File: config.mk
export PLATFORM = ihp-sg13g2
export DESIGN_NAME = sin_phase_seq_flat
export DESIGN_NICKNAME = d
export VERILOG_FILES = /design/src/rtl/sin_phase_seq_pkg.sv /design/src/rtl/sin_phase_seq_if.sv /design/src/rtl/sin_phase_seq_acc.sv /design/src/rtl/sin_phase_seq.sv /design/src/flat_wrapper.sv
export SDC_FILE = /design/constraint.sdc
export NUM_CORES = 1
export LEC_CHECK = 0
export BUFFER_PORTS_ARGS = -buffer_cell sg13g2_buf_4
export CORE_MARGIN = 22
export CORE_UTILIZATION = 30
export DETAILED_ROUTE_END_ITERATION = 16
export GPL_ROUTABILITY_DRIVEN = 0
export HOLD_SLACK_MARGIN = 0.08
export PLACE_DENSITY = 0.59
export REMOVE_ABC_BUFFERS = 1
export SYNTH_ARGS = -nofsm -noshare
export SYNTH_HDL_FRONTEND = slang
export SYNTH_SLANG_ARGS = --single-unit
File: constraint.sdc
create_clock -name clk -period 5.2 [get_ports clk]
set_input_delay 0.78 -clock clk [delete_from_list [all_inputs] [get_ports clk]]
set_output_delay 0.78 -clock clk [all_outputs]
set_load 0.1 [all_outputs]
File: src/rtl/sin_phase_seq_pkg.sv
`default_nettype none
// ============================================================================
// Module   : sin_phase_seq_pkg
// Brief    : Shared defaults, FSM state encodings and quadrant bit positions
//            for the sine voice phase sequencer.
// Revision : 1.0  initial release
// ============================================================================
package sin_phase_seq_pkg;

    // Default geometry: 16-bit phase accumulator feeding a 32 x 6 quarter-wave ROM
    localparam int ACC_W_DFLT  = 16;
    localparam int ROM_AW_DFLT = 5;
    localparam int ROM_DW_DFLT = 6;

    // Sequencer states (2-bit encoding)
    localparam logic [1:0] c_ST_IDLE = 2'd0;
    localparam logic [1:0] c_ST_ADDR = 2'd1;
    localparam logic [1:0] c_ST_WAIT = 2'd2;
    localparam logic [1:0] c_ST_OUT  = 2'd3;

    // Quadrant field: bit 0 mirrors the ROM index, bit 1 negates the sample
    localparam int c_QUAD_MIRROR_BIT = 0;
    localparam int c_QUAD_NEG_BIT    = 1;

endpackage : sin_phase_seq_pkg
`default_nettype wire

File: src/rtl/sin_phase_seq_if.sv
`default_nettype none
// ============================================================================
// Module   : sin_phase_seq_if
// Brief    : Control / ROM / sample bundle of the sine phase sequencer.
//            Optional macro SIN_PHASE_SYNC_EN adds the phase_sync input.
// Revision : 1.0  initial release
// ============================================================================
interface sin_phase_seq_if
    import sin_phase_seq_pkg::*;
#(
    parameter int ACC_W  = ACC_W_DFLT,
    parameter int ROM_AW = ROM_AW_DFLT,
    parameter int ROM_DW = ROM_DW_DFLT
);

    logic              en;
    logic              sample_tick;
    logic [ACC_W-1:0]  freq_word;
    logic              rom_en;
    logic [ROM_AW-1:0] rom_addr;
    logic [ROM_DW-1:0] rom_data;
    logic [ROM_DW:0]   sample_out;
    logic              sample_valid;
    logic              tick_drop;
`ifdef SIN_PHASE_SYNC_EN
    logic              phase_sync;
`endif

    // Controller / ROM side
    modport master (
`ifdef SIN_PHASE_SYNC_EN
        output phase_sync,
`endif
        output en, sample_tick, freq_word, rom_data,
        input  rom_en, rom_addr, sample_out, sample_valid, tick_drop
    );

    // Sequencer side
    modport slave (
`ifdef SIN_PHASE_SYNC_EN
        input  phase_sync,
`endif
        input  en, sample_tick, freq_word, rom_data,
        output rom_en, rom_addr, sample_out, sample_valid, tick_drop
    );

endinterface : sin_phase_seq_if
`default_nettype wire

File: src/rtl/sin_phase_seq_acc.sv
`default_nettype none
// ============================================================================
// Module   : sin_phase_acc
// Brief    : Phase accumulator register with load-zero and advance controls.
//            Exposes only the top PH_W bits used for ROM addressing.
// Revision : 1.0  initial release
// ============================================================================
module sin_phase_acc
    import sin_phase_seq_pkg::*;
#(
    parameter int ACC_W = ACC_W_DFLT,
    parameter int PH_W  = ROM_AW_DFLT + 2
) (
    input  wire logic             clk,
    input  wire logic             rst,
    input  wire logic             i_load_zero,
    input  wire logic             i_advance,
    input  wire logic [ACC_W-1:0] i_freq_word,
    output logic      [PH_W-1:0]  o_phase
);

    logic [ACC_W-1:0] r_acc;

    // Load-zero wins over advance; advance wraps modulo 2^ACC_W
    always_ff @(posedge clk or posedge rst) begin
        if (rst) begin
            r_acc <= '0;
        end else if (i_load_zero) begin
            r_acc <= '0;
        end else if (i_advance) begin
            r_acc <= r_acc + i_freq_word;
        end
    end

    assign o_phase = r_acc[ACC_W-1 -: PH_W];

endmodule : sin_phase_acc
`default_nettype wire

File: src/rtl/sin_phase_seq.sv
`default_nettype none
// ============================================================================
// Module   : sin_phase_seq
// Brief    : Phase accumulator and quadrant sequencer for the sine voice.
//            Drives a quarter-wave ROM (1-cycle read latency) and rebuilds a
//            signed full-wave sample by index mirroring and negation.
//            Optional macro SIN_PHASE_SYNC_EN adds phase_sync (acc reset).
// Revision : 1.0  initial release
// ============================================================================
module sin_phase_seq
    import sin_phase_seq_pkg::*;
#(
    parameter int ACC_W  = ACC_W_DFLT,
    parameter int ROM_AW = ROM_AW_DFLT,
    parameter int ROM_DW = ROM_DW_DFLT
) (
    input  wire logic      clk,
    input  wire logic      rst,
    sin_phase_seq_if.slave bus
);

    localparam int PH_W = ROM_AW + 2;

    logic [1:0]        r_state;
    logic [1:0]        w_state_nxt;
    logic [PH_W-1:0]   w_phase;
    logic [1:0]        w_quad;
    logic [ROM_AW-1:0] w_idx;
    logic              w_sync;
    logic              w_busy;
    logic              w_advance;
    logic [ROM_DW:0]   w_mag;
    logic [ROM_DW:0]   w_mag_neg;

    logic              r_rom_en,   w_rom_en_nxt;
    logic [ROM_AW-1:0] r_rom_addr, w_rom_addr_nxt;
    logic [1:0]        r_quad_q,   w_quad_q_nxt;
    logic [ROM_DW:0]   r_sample,   w_sample_nxt;
    logic              r_valid,    w_valid_nxt;
    logic              r_drop,     w_drop_nxt;

`ifdef SIN_PHASE_SYNC_EN
    assign w_sync = bus.phase_sync;
`else
    assign w_sync = 1'b0;
`endif

    // A tick is only taken in IDLE while enabled and not overridden by sync
    assign w_busy    = (r_state != c_ST_IDLE);
    assign w_advance = bus.en & bus.sample_tick & ~w_busy & ~w_sync;

    sin_phase_acc #(
        .ACC_W (ACC_W),
        .PH_W  (PH_W)
    ) u_acc (
        .clk         (clk),
        .rst         (rst),
        .i_load_zero (w_sync),
        .i_advance   (w_advance),
        .i_freq_word (bus.freq_word),
        .o_phase     (w_phase)
    );

    assign w_quad    = w_phase[PH_W-1 -: 2];
    assign w_idx     = w_phase[ROM_AW-1:0];
    assign w_mag     = {1'b0, bus.rom_data};
    assign w_mag_neg = '0 - w_mag;

    // State register
    always_ff @(posedge clk or posedge rst) begin
        if (rst) begin
            r_state <= c_ST_IDLE;
        end else begin
            r_state <= w_state_nxt;
        end
    end

    // Next-state: sync or disable abort to IDLE, otherwise walk the sequence
    always_comb begin
        w_state_nxt = r_state;
        if (w_sync || !bus.en) begin
            w_state_nxt = c_ST_IDLE;
        end else begin
            case (r_state)
                c_ST_IDLE: if (bus.sample_tick) w_state_nxt = c_ST_ADDR;
                c_ST_ADDR: w_state_nxt = c_ST_WAIT;
                c_ST_WAIT: w_state_nxt = c_ST_OUT;
                c_ST_OUT:  w_state_nxt = c_ST_IDLE;
                default:   w_state_nxt = c_ST_IDLE;
            endcase
        end
    end

    // Output next-values: address mirroring, ROM enable, sign rebuild, pulses
    always_comb begin
        w_rom_en_nxt   = r_rom_en;
        w_rom_addr_nxt = r_rom_addr;
        w_quad_q_nxt   = r_quad_q;
        w_sample_nxt   = r_sample;
        w_valid_nxt    = 1'b0;
        w_drop_nxt     = 1'b0;
        if (w_sync) begin
            // Sync keeps the last sample on the output but abandons the read
            w_rom_en_nxt = 1'b0;
        end else if (!bus.en) begin
            w_rom_en_nxt = 1'b0;
            w_sample_nxt = '0;
        end else begin
            w_drop_nxt = bus.sample_tick & w_busy;
            case (r_state)
                c_ST_ADDR: begin
                    w_rom_addr_nxt = w_quad[c_QUAD_MIRROR_BIT] ? ~w_idx : w_idx;
                    w_quad_q_nxt   = w_quad;
                    w_rom_en_nxt   = 1'b1;
                end
                c_ST_WAIT: begin
                    w_rom_en_nxt = 1'b1;
                end
                c_ST_OUT: begin
                    w_sample_nxt = r_quad_q[c_QUAD_NEG_BIT] ? w_mag_neg : w_mag;
                    w_valid_nxt  = 1'b1;
                    w_rom_en_nxt = 1'b0;
                end
                default: begin
                end
            endcase
        end
    end

    // Output registers
    always_ff @(posedge clk or posedge rst) begin
        if (rst) begin
            r_rom_en   <= 1'b0;
            r_rom_addr <= '0;
            r_quad_q   <= '0;
            r_sample   <= '0;
            r_valid    <= 1'b0;
            r_drop     <= 1'b0;
        end else begin
            r_rom_en   <= w_rom_en_nxt;
            r_rom_addr <= w_rom_addr_nxt;
            r_quad_q   <= w_quad_q_nxt;
            r_sample   <= w_sample_nxt;
            r_valid    <= w_valid_nxt;
            r_drop     <= w_drop_nxt;
        end
    end

    assign bus.rom_en       = r_rom_en;
    assign bus.rom_addr     = r_rom_addr;
    assign bus.sample_out   = r_sample;
    assign bus.sample_valid = r_valid;
    assign bus.tick_drop    = r_drop;

endmodule : sin_phase_seq
`default_nettype wire

File: src/flat_wrapper.sv
// flat-port wrapper written by rule: the top's interface ports become plain ports
module sin_phase_seq_flat import sin_phase_seq_pkg::*;
#(
    parameter int ACC_W  = ACC_W_DFLT,
    parameter int ROM_AW = ROM_AW_DFLT,
    parameter int ROM_DW = ROM_DW_DFLT
)
  (clk, rst, bus_en, bus_sample_tick, bus_freq_word, bus_rom_data, bus_rom_en, bus_rom_addr, bus_sample_out, bus_sample_valid, bus_tick_drop);
  sin_phase_seq_if #(.ACC_W(ACC_W), .ROM_AW(ROM_AW), .ROM_DW(ROM_DW)) bus_i ();
  input  wire logic clk;
  input  wire logic rst;
  input wire logic [$bits(bus_i.en)-1:0] bus_en;
  input wire logic [$bits(bus_i.sample_tick)-1:0] bus_sample_tick;
  input wire logic [$bits(bus_i.freq_word)-1:0] bus_freq_word;
  input wire logic [$bits(bus_i.rom_data)-1:0] bus_rom_data;
  output wire logic [$bits(bus_i.rom_en)-1:0] bus_rom_en;
  output wire logic [$bits(bus_i.rom_addr)-1:0] bus_rom_addr;
  output wire logic [$bits(bus_i.sample_out)-1:0] bus_sample_out;
  output wire logic [$bits(bus_i.sample_valid)-1:0] bus_sample_valid;
  output wire logic [$bits(bus_i.tick_drop)-1:0] bus_tick_drop;
  assign bus_i.en = bus_en;
  assign bus_i.sample_tick = bus_sample_tick;
  assign bus_i.freq_word = bus_freq_word;
  assign bus_i.rom_data = bus_rom_data;
  assign bus_rom_en = bus_i.rom_en;
  assign bus_rom_addr = bus_i.rom_addr;
  assign bus_sample_out = bus_i.sample_out;
  assign bus_sample_valid = bus_i.sample_valid;
  assign bus_tick_drop = bus_i.tick_drop;
  sin_phase_seq #(.ACC_W(ACC_W), .ROM_AW(ROM_AW), .ROM_DW(ROM_DW)) u_core (.clk(clk), .rst(rst), .bus(bus_i));
endmodule
==> results_dict.tcl, run 1 <==
set metrics [dict create \
    status "complete, no violations" \
    hold_path_end "u_core.bus.rom_addr[3]$_DFFE_PP0P_" \
    p_leak_nw 504 \
    fin_skew_ps 5.91 \
    nets 328 \
    setup_viol 0 \
    reg2reg_depth 11 \
    die_w_um 156 \
    postSynthAreaPerCell_um2 15.2 \
    drc_errors 0 \
    route.vias.total 1793 \
    core_area_um2 12300 \
    cts_hold_buf 0 \
    first_pass_iters 4 \
    die-area_um2 24300 \
    reg2reg_from "u_core.u_acc.r_acc[0]$_DFFE_PP0P_" \
    rows 29 \
    grt_pass1_vias 1807 \
    ioPinCount 41 \
    syn_to_final_growth_pct 20.6 \
    drv_fanout 0 \
    clk_path_buf_depth 2 \
    htreeDepth 3 \
    layout_min_cycle_time_ps 2320 \
    finalSetupTns_ps 0 \
    syn-instance-count 247 \
    area.sequential_um2 1670 \
    ant_nets 0 \
    wl_per_cell_um 22.5 \
    grt_max_degree 9 \
    grt_overflow_total 0 \
    viasPerCell 5.86 \
    crit_arrival_ps 2430 \
    dp_hpwl_mm 5.54 \
    grt_pass1_wl_mm 11.2 \
    seq_area_frac_synth 0.443 \
    startpoint_type "primary input" \
    hp-class "reg2reg" \
    cts.sinks 34 \
    slew_violations 0 \
    cts_made_buffers 9 \
    fin_util 0.370 \
    synth.distinct_cells 25 \
    power_density_nw_per_um2 225 \
    clock.fmax_mhz 431 \
    worst_pin_slew_ps 479 \
    path_max_fanout 6 \
    r2r-end "u_core.u_acc.r_acc[13]$_DFFE_PP0P_" \
    tritoncts "built" \
    antenna_found_initial 0 \
    tap_cells 0 \
    worstSetupPathType "in2reg" \
    start_util 0.307 \
    path_clk_slew_ps 40 \
    insertedDiodeCount 0 \
    postCtsSetupBuffers 0 \
    hold_depth 2 \
    root_buffer "buf_4" \
    synth_seq_cells 34 \
    layout-drive-gt1-share 0.170 \
    multiInputGateArea_um2 2000 \
    clk_latency_ps 230 \
    finalHoldViolations 0 \
    initialDrtViolationCount 34 \
    netlist_area_um2 3760 \
    worstHoldStart "u_core.bus.rom_addr[3]$_DFFE_PP0P_" \
    ys.flop_type "dfrbpq_1" \
    track_usage 0.0412 \
    maxCapViolCount 0 \
    die_h_um 156 \
    ctsResizeCount 0 \
    rsz0062_at_grt "false" \
    io_buffers 40 \
    fin_crit_sh 0.446 \
    ir_worst_vdd_uv 1330 \
    ys.warnings.count 1 \
    r2r_slack_ps 3270 \
    finalWirelength_mm 6.88 \
    crit_required_ps 5310 \
    critPathCaptureType "register" \
    slew_headroom 0.809 \
    fill_cells 800 \
]
-- flip-flops by register name, summed over array words and instances (netlist names) --
name                     flops
u_core.u_acc.r_acc          16
u_core.bus.sample_out        7
u_core.bus.rom_addr          5
u_core.r_state               2
u_core.bus.rom_en            1
u_core.bus.sample_valid      1
u_core.bus.tick_drop         1
u_core.r_quad_q              1
-- routing by layer --
metal | global-route usage | wire [um] | vias up
Metal2 | 0.102 | 3610 | 805
Metal1 | - | - | 980
Metal3 | 0.0669 | 3230 | 8
Metal5 | 0 | 0 | -
Metal4 | 0 | 32 | 0
-- critical path: stages --
cell	delay, ps
buf_4	70
nand3_1	100
a221oi_1	230
o21ai_1	230
o21ai_1	200
a221oi_1	140
nor3_2	140
nand3_1	100
a21o_1	150
xor2_1	110
nor2_2	60
xor2_1	110
-- synth_stat cells (all sizes together), types with 6 or more instances --
master,instances,share of area
a21oi,10,0.026
and2,7,0.017
buf,6,0.012
dfrbpq,34,0.44
inv,10,0.014
nand2,34,0.066
nand2b,7,0.017
nand3,16,0.039
nor2,21,0.042
nor2b,10,0.024
nor3,8,0.021
o21ai,20,0.048
xnor2,25,0.097
xor2,10,0.039
-- where the power goes --
part / internal, W / switching [W]
clock network: 0.0000668 / 0.0000649
registers: 0.000471 / 0.0000571
logic: 0.000152 / 0.000210
-- worst max path at each step --
stage | depth (start not counted) | slack (ps) | from | end
6_report | 12 | 2880 | bus_freq_word[0] | u_core.u_acc.r_acc[13]$_DFFE_PP0P_
3_3_place_gp | 12 | 2690 | bus_freq_word[0] | u_core.u_acc.r_acc[13]$_DFFE_PP0P_
5_1_grt | 12 | 2750 | bus_freq_word[0] | u_core.u_acc.r_acc[13]$_DFFE_PP0P_
2_1_floorplan | 11 | 2930 | bus_freq_word[0] | u_core.u_acc.r_acc[13]$_DFFE_PP0P_
4_1_cts | 12 | 2900 | bus_freq_word[0] | u_core.u_acc.r_acc[13]$_DFFE_PP0P_
3_5_place_dp | 12 | 2670 | bus_freq_word[0] | u_core.u_acc.r_acc[13]$_DFFE_PP0P_
-- cells in the final DEF, fill, tap and decap left out, drive strengths merged, types with 4 or more instances in the layout --
cell type | Yosys | routed
buf | 6 | 59
nand2 | 34 | 34
dfrbpq | 34 | 34
xnor2 | 25 | 25
nor2 | 21 | 21
o21ai | 20 | 20
inv | 10 | 16
nand3 | 16 | 16
nor2b | 10 | 10
xor2 | 10 | 10
a21oi | 10 | 10
nor3 | 8 | 8
and2 | 7 | 7
nand2b | 7 | 7
a221oi | 5 | 5
nand3b | 5 | 5
a21o | 5 | 5
nor4 | 4 | 4
-- logic make-up (layout without fill, tap and decap cells) --
kind of cell	count (synthesis)	count (layout)	share of synthesized area
flip-flops	34	34	0.443
buffers and inverters	16	75	0.0261
XOR/XNOR	35	35	0.135
AO/OA/AOI/OAI	43	43	0.119
AND/OR/NAND/NOR	118	118	0.272
multiplexers	1	1	0.00483
-- per-stage QoR --
stage	std cells	power [W]	setup WS (ps)	cell area, um^2	hold WS [ps]
after floorplan	241	0.000799	2930	3720	267
after global placement	291	0.000890	2690	4370	274
after detailed placement	291	0.000895	2670	4370	280
after CTS	306	0.00103	2900	4530	291
after global routing	306	0.00108	2750	4530	310
final	306	0.00102	2880	4530	289
-- cell type report --
type,count,area share
repair buffers,50,0.144
clock buffers,9,0.0288
flip-flops and latches,34,0.367
inverters,10,0.0120
clock inverters,6,0.00721
multi-input cells,197,0.440
Note: power is estimated with default switching activity, not from simulation.
==> run 2: changes to the inputs <==
ABC_AREA = 1   (was unset)
PLACE_DENSITY = 0.61   (was 0.59)
clock period = 1.9 ns   (was 5.2 ns; I/O delays follow)
==> results_dict.tcl, run 2 <==
set metrics [dict create \
    first_pass_iters 4 \
    setup_viol 0 \
    largest_reg_flops 16 \
    insertedDiodeCount 0 \
    seq_area_frac_synth 0.460 \
    critPathCaptureType "register" \
    layout_min_cycle_time_ps 1740 \
    worstSetupPathType "reg2reg" \
    layout-drive-gt1-share 0.194 \
    crit_required_ps 2010 \
    placed_cell_area_um2 4300 \
    yosysTopAreaCellShare 0.460 \
    fin_skew_ps 5.67 \
    synth_area_leaders "dfrbpq_1 (46%), nand2_1 (11%), a21oi_1 (5.8%), nand3_1 (5.0%), o21ai_1 (4.8%)" \
    ys.warnings.count 1 \
    tap_cells 0 \
    netlist_area_um2 3620 \
    startpoint_type "register" \
    nets 357 \
    clk_path_buf_depth 2 \
    place_inst 315 \
    final_area_um2 4510 \
    grt_overflow_total 0 \
    track_usage 0.0402 \
    syn_to_final_growth_pct 24.5 \
    clk_latency_ps 220 \
    drc_errors 0 \
    hp-class "in2reg" \
    regMostFlops "u_core.u_acc.r_acc" \
    ant_nets 0 \
    finalHoldViolations 0 \
    initialDrtViolationCount 66 \
    ioPinCount 41 \
    power_density_nw_per_um2 627 \
    synth.distinct_cells 19 \
    io_buffers 40 \
    syn-instance-count 261 \
    start_util 0.312 \
    maxCapViolCount 0 \
    slew_violations 0 \
    grt_pass1_vias 1788 \
    die_h_um 154 \
    dp_hpwl_mm 5.36 \
    rsz0062_at_grt "true" \
    p_leak_nw 462 \
    tritoncts "built" \
    die_w_um 154 \
    fill_cells 767 \
    antenna_found_initial 0 \
    viasPerCell 5.30 \
    ys.flop_type "dfrbpq_1" \
    status "complete, no violations" \
    postSynthAreaPerCell_um2 13.9 \
    finalWirelength_mm 6.68 \
    route.vias.total 1777 \
    synth_seq_cells 34 \
    cts.sinks 34 \
    die-area_um2 23700 \
    wl_per_cell_um 19.9 \
    crit_arrival_ps 1850 \
    yosysMostFrequentCell "nand2_1" \
    grt_pass1_wl_mm 10.5 \
    drt-metal2-wl_mm 3.36 \
    slew_headroom 0.824 \
    fin_crit_sh 0.918 \
    cts_made_buffers 9 \
    core_area_um2 11600 \
    fin_util 0.389 \
    route.metal3.wl_mm 3.17 \
    worst_pin_slew_ps 443 \
    path_clk_slew_ps 40 \
    wl_metal4_um 143 \
    path_max_fanout 4 \
    root_buffer "buf_4" \
    layout_commonest_cell "nand2_1" \
    highest_layer "Metal4" \
    cts_hold_buf 0 \
    layoutNonFillerInstCount 335 \
    synth_common_cells "nand2_1 (54), dfrbpq_1 (34), inv_1 (29)" \
    yosysTopAreaCell "dfrbpq_1" \
    ir_worst_vdd_uv 4210 \
    clock.fmax_mhz 573 \
    rows 28 \
    grt_max_degree 9 \
    layout_common_cells "nand2_1 (54), buf_4 (49), inv_1 (35)" \
    drv_fanout 0 \
    htreeDepth 3 \
]
==> run 2: changes by cell type in the layout (fill, tap and decap cells not counted), moves of 5 or more <==
cell / previous run / this run
nand2_1: 34 / 54
nand2b_1: 7 / 12
nand2_2: 0 / 10
buf_1: 10 / 25
nor2b_1: 10 / 1
inv_1: 16 / 35
and2_1: 7 / 1
a21oi_1: 9 / 23
a221oi_1: 5 / 0
xnor2_1: 25 / 10
a21o_1: 5 / 0
==> run 2: worst paths after layout <==
| check | from | endpoint | slack (ps) | cells past startpoint |
|---|---|---|---|---|
| hold reg to reg | u_core.u_acc.r_acc[0]$_DFFE_PP0P_ | u_core.u_acc.r_acc[0]$_DFFE_PP0P_ | 290 | 1 |
| min in group asynchronous | rst | u_core.bus.sample_out[1]$_DFFE_PP0P_ | 420 | 2 |
| hold / removal | bus_en | u_core.r_state[0]$_DFFE_PP0P_ | 230 | 3 |
| max in group asynchronous | rst | u_core.bus.rom_addr[3]$_DFFE_PP0P_ | 1190 | 3 |
| setup reg to reg | u_core.u_acc.r_acc[0]$_DFFE_PP0P_ | u_core.u_acc.r_acc[14]$_DFFE_PP0P_ | 160 | 20 |
| setup / recovery | u_core.u_acc.r_acc[0]$_DFFE_PP0P_ | u_core.u_acc.r_acc[14]$_DFFE_PP0P_ | 160 | 20 |
==> run 2: through the flow <==
stage | TNS (ps) | hold slack, ps | worst slack (ps) | power, W
global route | -56.2 | 210 | -28.2 | 0.00301
detailed placement | -38.7 | 284 | -22.1 | 0.00245
finish | 0 | 228 | 156 | 0.00283
global placement | 0 | 282 | 14.0 | 0.00244
floorplan | 0 | 269 | 174 | 0.00217
CTS | 0 | 216 | 113 | 0.00283
==> run 2: worst max-delay path: stages (launching register included) <==
cell,delay [ps]
dfrbpq_2,200
nand2_2,60
o21ai_1,100
nand2_1,80
nand2_2,50
nand2_2,50
nand3_1,50
nand3_1,120
nand2_2,50
nand3_1,150
nand2_1,80
nand2b_2,60
nand2b_2,40
nand3b_1,100
nand2b_1,70
nand3b_1,130
nand2b_2,50
nand2_1,50
nand2b_1,40
nand3_1,70
nand2_1,40
==> run 2: report_power, final <==
group	switching [W]	total, W	internal, W
Sequential	0.000122	0.00139	0.00127
Clock	0.000180	0.000364	0.000183
Combinational	0.000619	0.00107	0.000451
Total	0.000921	0.00283	0.00190
==> run 2: logic make-up after synthesis <==
logic type | synth area share
flip-flops | 0.460
buffers and inverters | 0.0576
AND/OR/NAND/NOR | 0.305
AO/OA/AOI/OAI | 0.105
XOR/XNOR | 0.0722
==> run 2: cell type report <==
type                       instances  area [um^2]  area share
multi-input combinational        191         1750       0.387
timing repair buffer              65          762       0.169
sequential                        34         1670       0.371
clock inverter                     6         32.7     0.00725
inverter                          30          165      0.0366
clock buffer                       9          131      0.0290
==> run 2: what timing repair did <==
item | in CTS | in global routing
gates resized for setup | 0 | 2
hold endpoints to repair | 0 | 0
endpoints found under the setup margin | 0 | 3
setup buffers | 0 | 5
==> run 2: metal layers <==
metal | vias up | GRT usage
Metal3 | 24 | 0.0702
Metal1 | 997 | -
Metal2 | 756 | 0.0929
Metal5 | - | 0
Metal4 | 0 | 0
==> run 3: changes to the inputs <==
SETUP_SLACK_MARGIN = 0.3   (was unset)
==> results_dict.tcl, run 3 (synthesized netlist as in run 2, its figures left out) <==
set metrics [dict create \
    wl_per_cell_um 20.8 \
    antenna_found_initial 0 \
    layout-drive-gt1-share 0.233 \
    grt_pass1_vias 2079 \
    drv_fanout 0 \
    die-area_um2 23700 \
    io_buffers 40 \
    worstHoldStart "bus_en" \
    ioPinCount 41 \
    clk_path_buf_depth 2 \
    tritoncts "built" \
    startpoint_type "register" \
    fin_crit_sh 1.00 \
    setup_viol 1 \
    layout_min_cycle_time_ps 1900 \
    p_leak_nw 433 \
    finalHoldViolations 0 \
    timing.final.ws_setup_ps -3.09 \
    reg2reg_from "u_core.u_acc.r_acc[0]$_DFFE_PP0P_" \
    power_density_nw_per_um2 665 \
    wl_metal4_um 658 \
    regMostFlops "u_core.u_acc.r_acc" \
    cp_slowest_cell "dfrbpq_2" \
    reg2reg_depth 23 \
    track_usage 0.0472 \
    drt-metal2-wl_mm 4.19 \
    holdWs_ps 227 \
    syn_to_final_growth_pct 42.5 \
    cts_made_buffers 9 \
    slew_headroom 0.823 \
    first_pass_iters 4 \
    ant_nets 0 \
    core_area_um2 11600 \
    hp-class "in2reg" \
    finalWirelength_mm 8.32 \
    r2r-end "u_core.u_acc.r_acc[4]$_DFFE_PP0P_" \
    critPathMostFrequentCell "buf_1" \
    largest_reg_flops 16 \
    grt_max_degree 9 \
    hold_path_end "u_core.r_state[0]$_DFFE_PP0P_" \
    cts_hold_buf 0 \
    tap_cells 0 \
    viasPerCell 5.28 \
    root_buffer "buf_4" \
    grt_overflow_total 0 \
    maxCapViolCount 0 \
    crit_arrival_ps 2010 \
    worst_pin_slew_ps 444 \
    fin_util 0.445 \
    slew_violations 0 \
    fill_cells 717 \
    dp_hpwl_mm 5.36 \
    status "finished, violations left" \
    critPathCaptureType "register" \
    start_util 0.312 \
    initialDrtViolationCount 115 \
    worstSetupPathType "reg2reg" \
    ir_worst_vdd_uv 5220 \
    placed_cell_area_um2 4300 \
    path_max_fanout 2 \
    fin_skew_ps 5.78 \
    critPathMaxStageDelay_ps 190 \
    layout_commonest_cell "buf_1" \
    route.metal3.wl_mm 3.47 \
    cts.sinks 34 \
    clock.fmax_mhz 525 \
    r2r_slack_ps -3 \
    die_h_um 154 \
    pre_cts_ws_ps -22.1 \
    rows 28 \
    violations "setup timing" \
    nets 421 \
    final_area_um2 5160 \
    layout_common_cells "buf_1 (68), nand2_1 (50), buf_4 (50)" \
    cp_cell_sequence "nand2_2 > o21ai_1 > nand2_1 > nand2_2 > nand2_2 > buf_1 > buf_1 > buf_2 > buf_1 > buf_2 > buf_1 > buf_2 > buf_1 > buf_1 > buf_1 > buf_2 > buf_1 > buf_1 > buf_2 > buf_2 > nand2_2 > xor2_1 > a21oi_1" \
    insertedDiodeCount 0 \
    power_w 0.00343 \
    crit_required_ps 2000 \
    clk_latency_ps 220 \
    htreeDepth 3 \
    rsz0062_at_grt "true" \
    path_clk_slew_ps 40 \
    route.vias.total 2107 \
    hold_depth 3 \
    grt_pass1_wl_mm 12.3 \
    drc_errors 0 \
    die_w_um 154 \
]
## run 3: what timing repair did
action	4_1_cts	5_1_grt
pin swaps	5	6
setup buffers	67	2
setup endpoints to repair	4	11
resized for setup	4	29
## run 3: routing by layer
metal   up-vias  track usage  share of wire
Metal3       85       0.0742           0.42
Metal2      897        0.115           0.50
Metal1     1125            -              -
Metal5        -            0              0
Metal4        0      0.00466          0.079
## run 3: through the flow
step,setup TNS (ps),std cells
6_report,-3.09,399
5_1_grt,-693,399
4_1_cts,0,397
3_5_place_dp,-38.7,315
3_3_place_gp,0,315
2_1_floorplan,0,255
## run 3: critical path, delay by kind of cell, from the launching register on
kind	cells	cell delay (ps)
xor+xnor	1	100
flops	1	190
buf+inv	15	1040
simple gates	5	270
compound gates	2	170
## run 3: worst max-delay path by stage
stage	from	end	depth (start not counted)
floorplan	bus_freq_word[0]	u_core.u_acc.r_acc[15]$_DFFE_PP0P_	20
global placement	bus_freq_word[0]	u_core.u_acc.r_acc[15]$_DFFE_PP0P_	21
detailed placement	bus_freq_word[0]	u_core.u_acc.r_acc[14]$_DFFE_PP0P_	21
CTS	u_core.u_acc.r_acc[1]$_DFFE_PP0P_	u_core.u_acc.r_acc[14]$_DFFE_PP0P_	20
global route	u_core.u_acc.r_acc[0]$_DFFE_PP0P_	u_core.u_acc.r_acc[4]$_DFFE_PP0P_	23
finish	u_core.u_acc.r_acc[0]$_DFFE_PP0P_	u_core.u_acc.r_acc[4]$_DFFE_PP0P_	23
## run 3: report_power, final
part	total, W	internal [W]	switching (W)
clock network	0.000368	0.000183	0.000184
logic	0.00167	0.000848	0.000823
registers	0.00139	0.00127	0.000124
## run 3: final cells by class
| class | instances | area (um^2) | share of cell area |
|---|---|---|---|
| clock buffers | 9 | 131 | 0.0253 |
| clock inverters | 6 | 32.7 | 0.00633 |
| flip-flops and latches | 34 | 1670 | 0.324 |
| multi-input cells | 191 | 1770 | 0.344 |
| inverters | 30 | 165 | 0.0320 |
| repair buffers | 129 | 1390 | 0.269 |
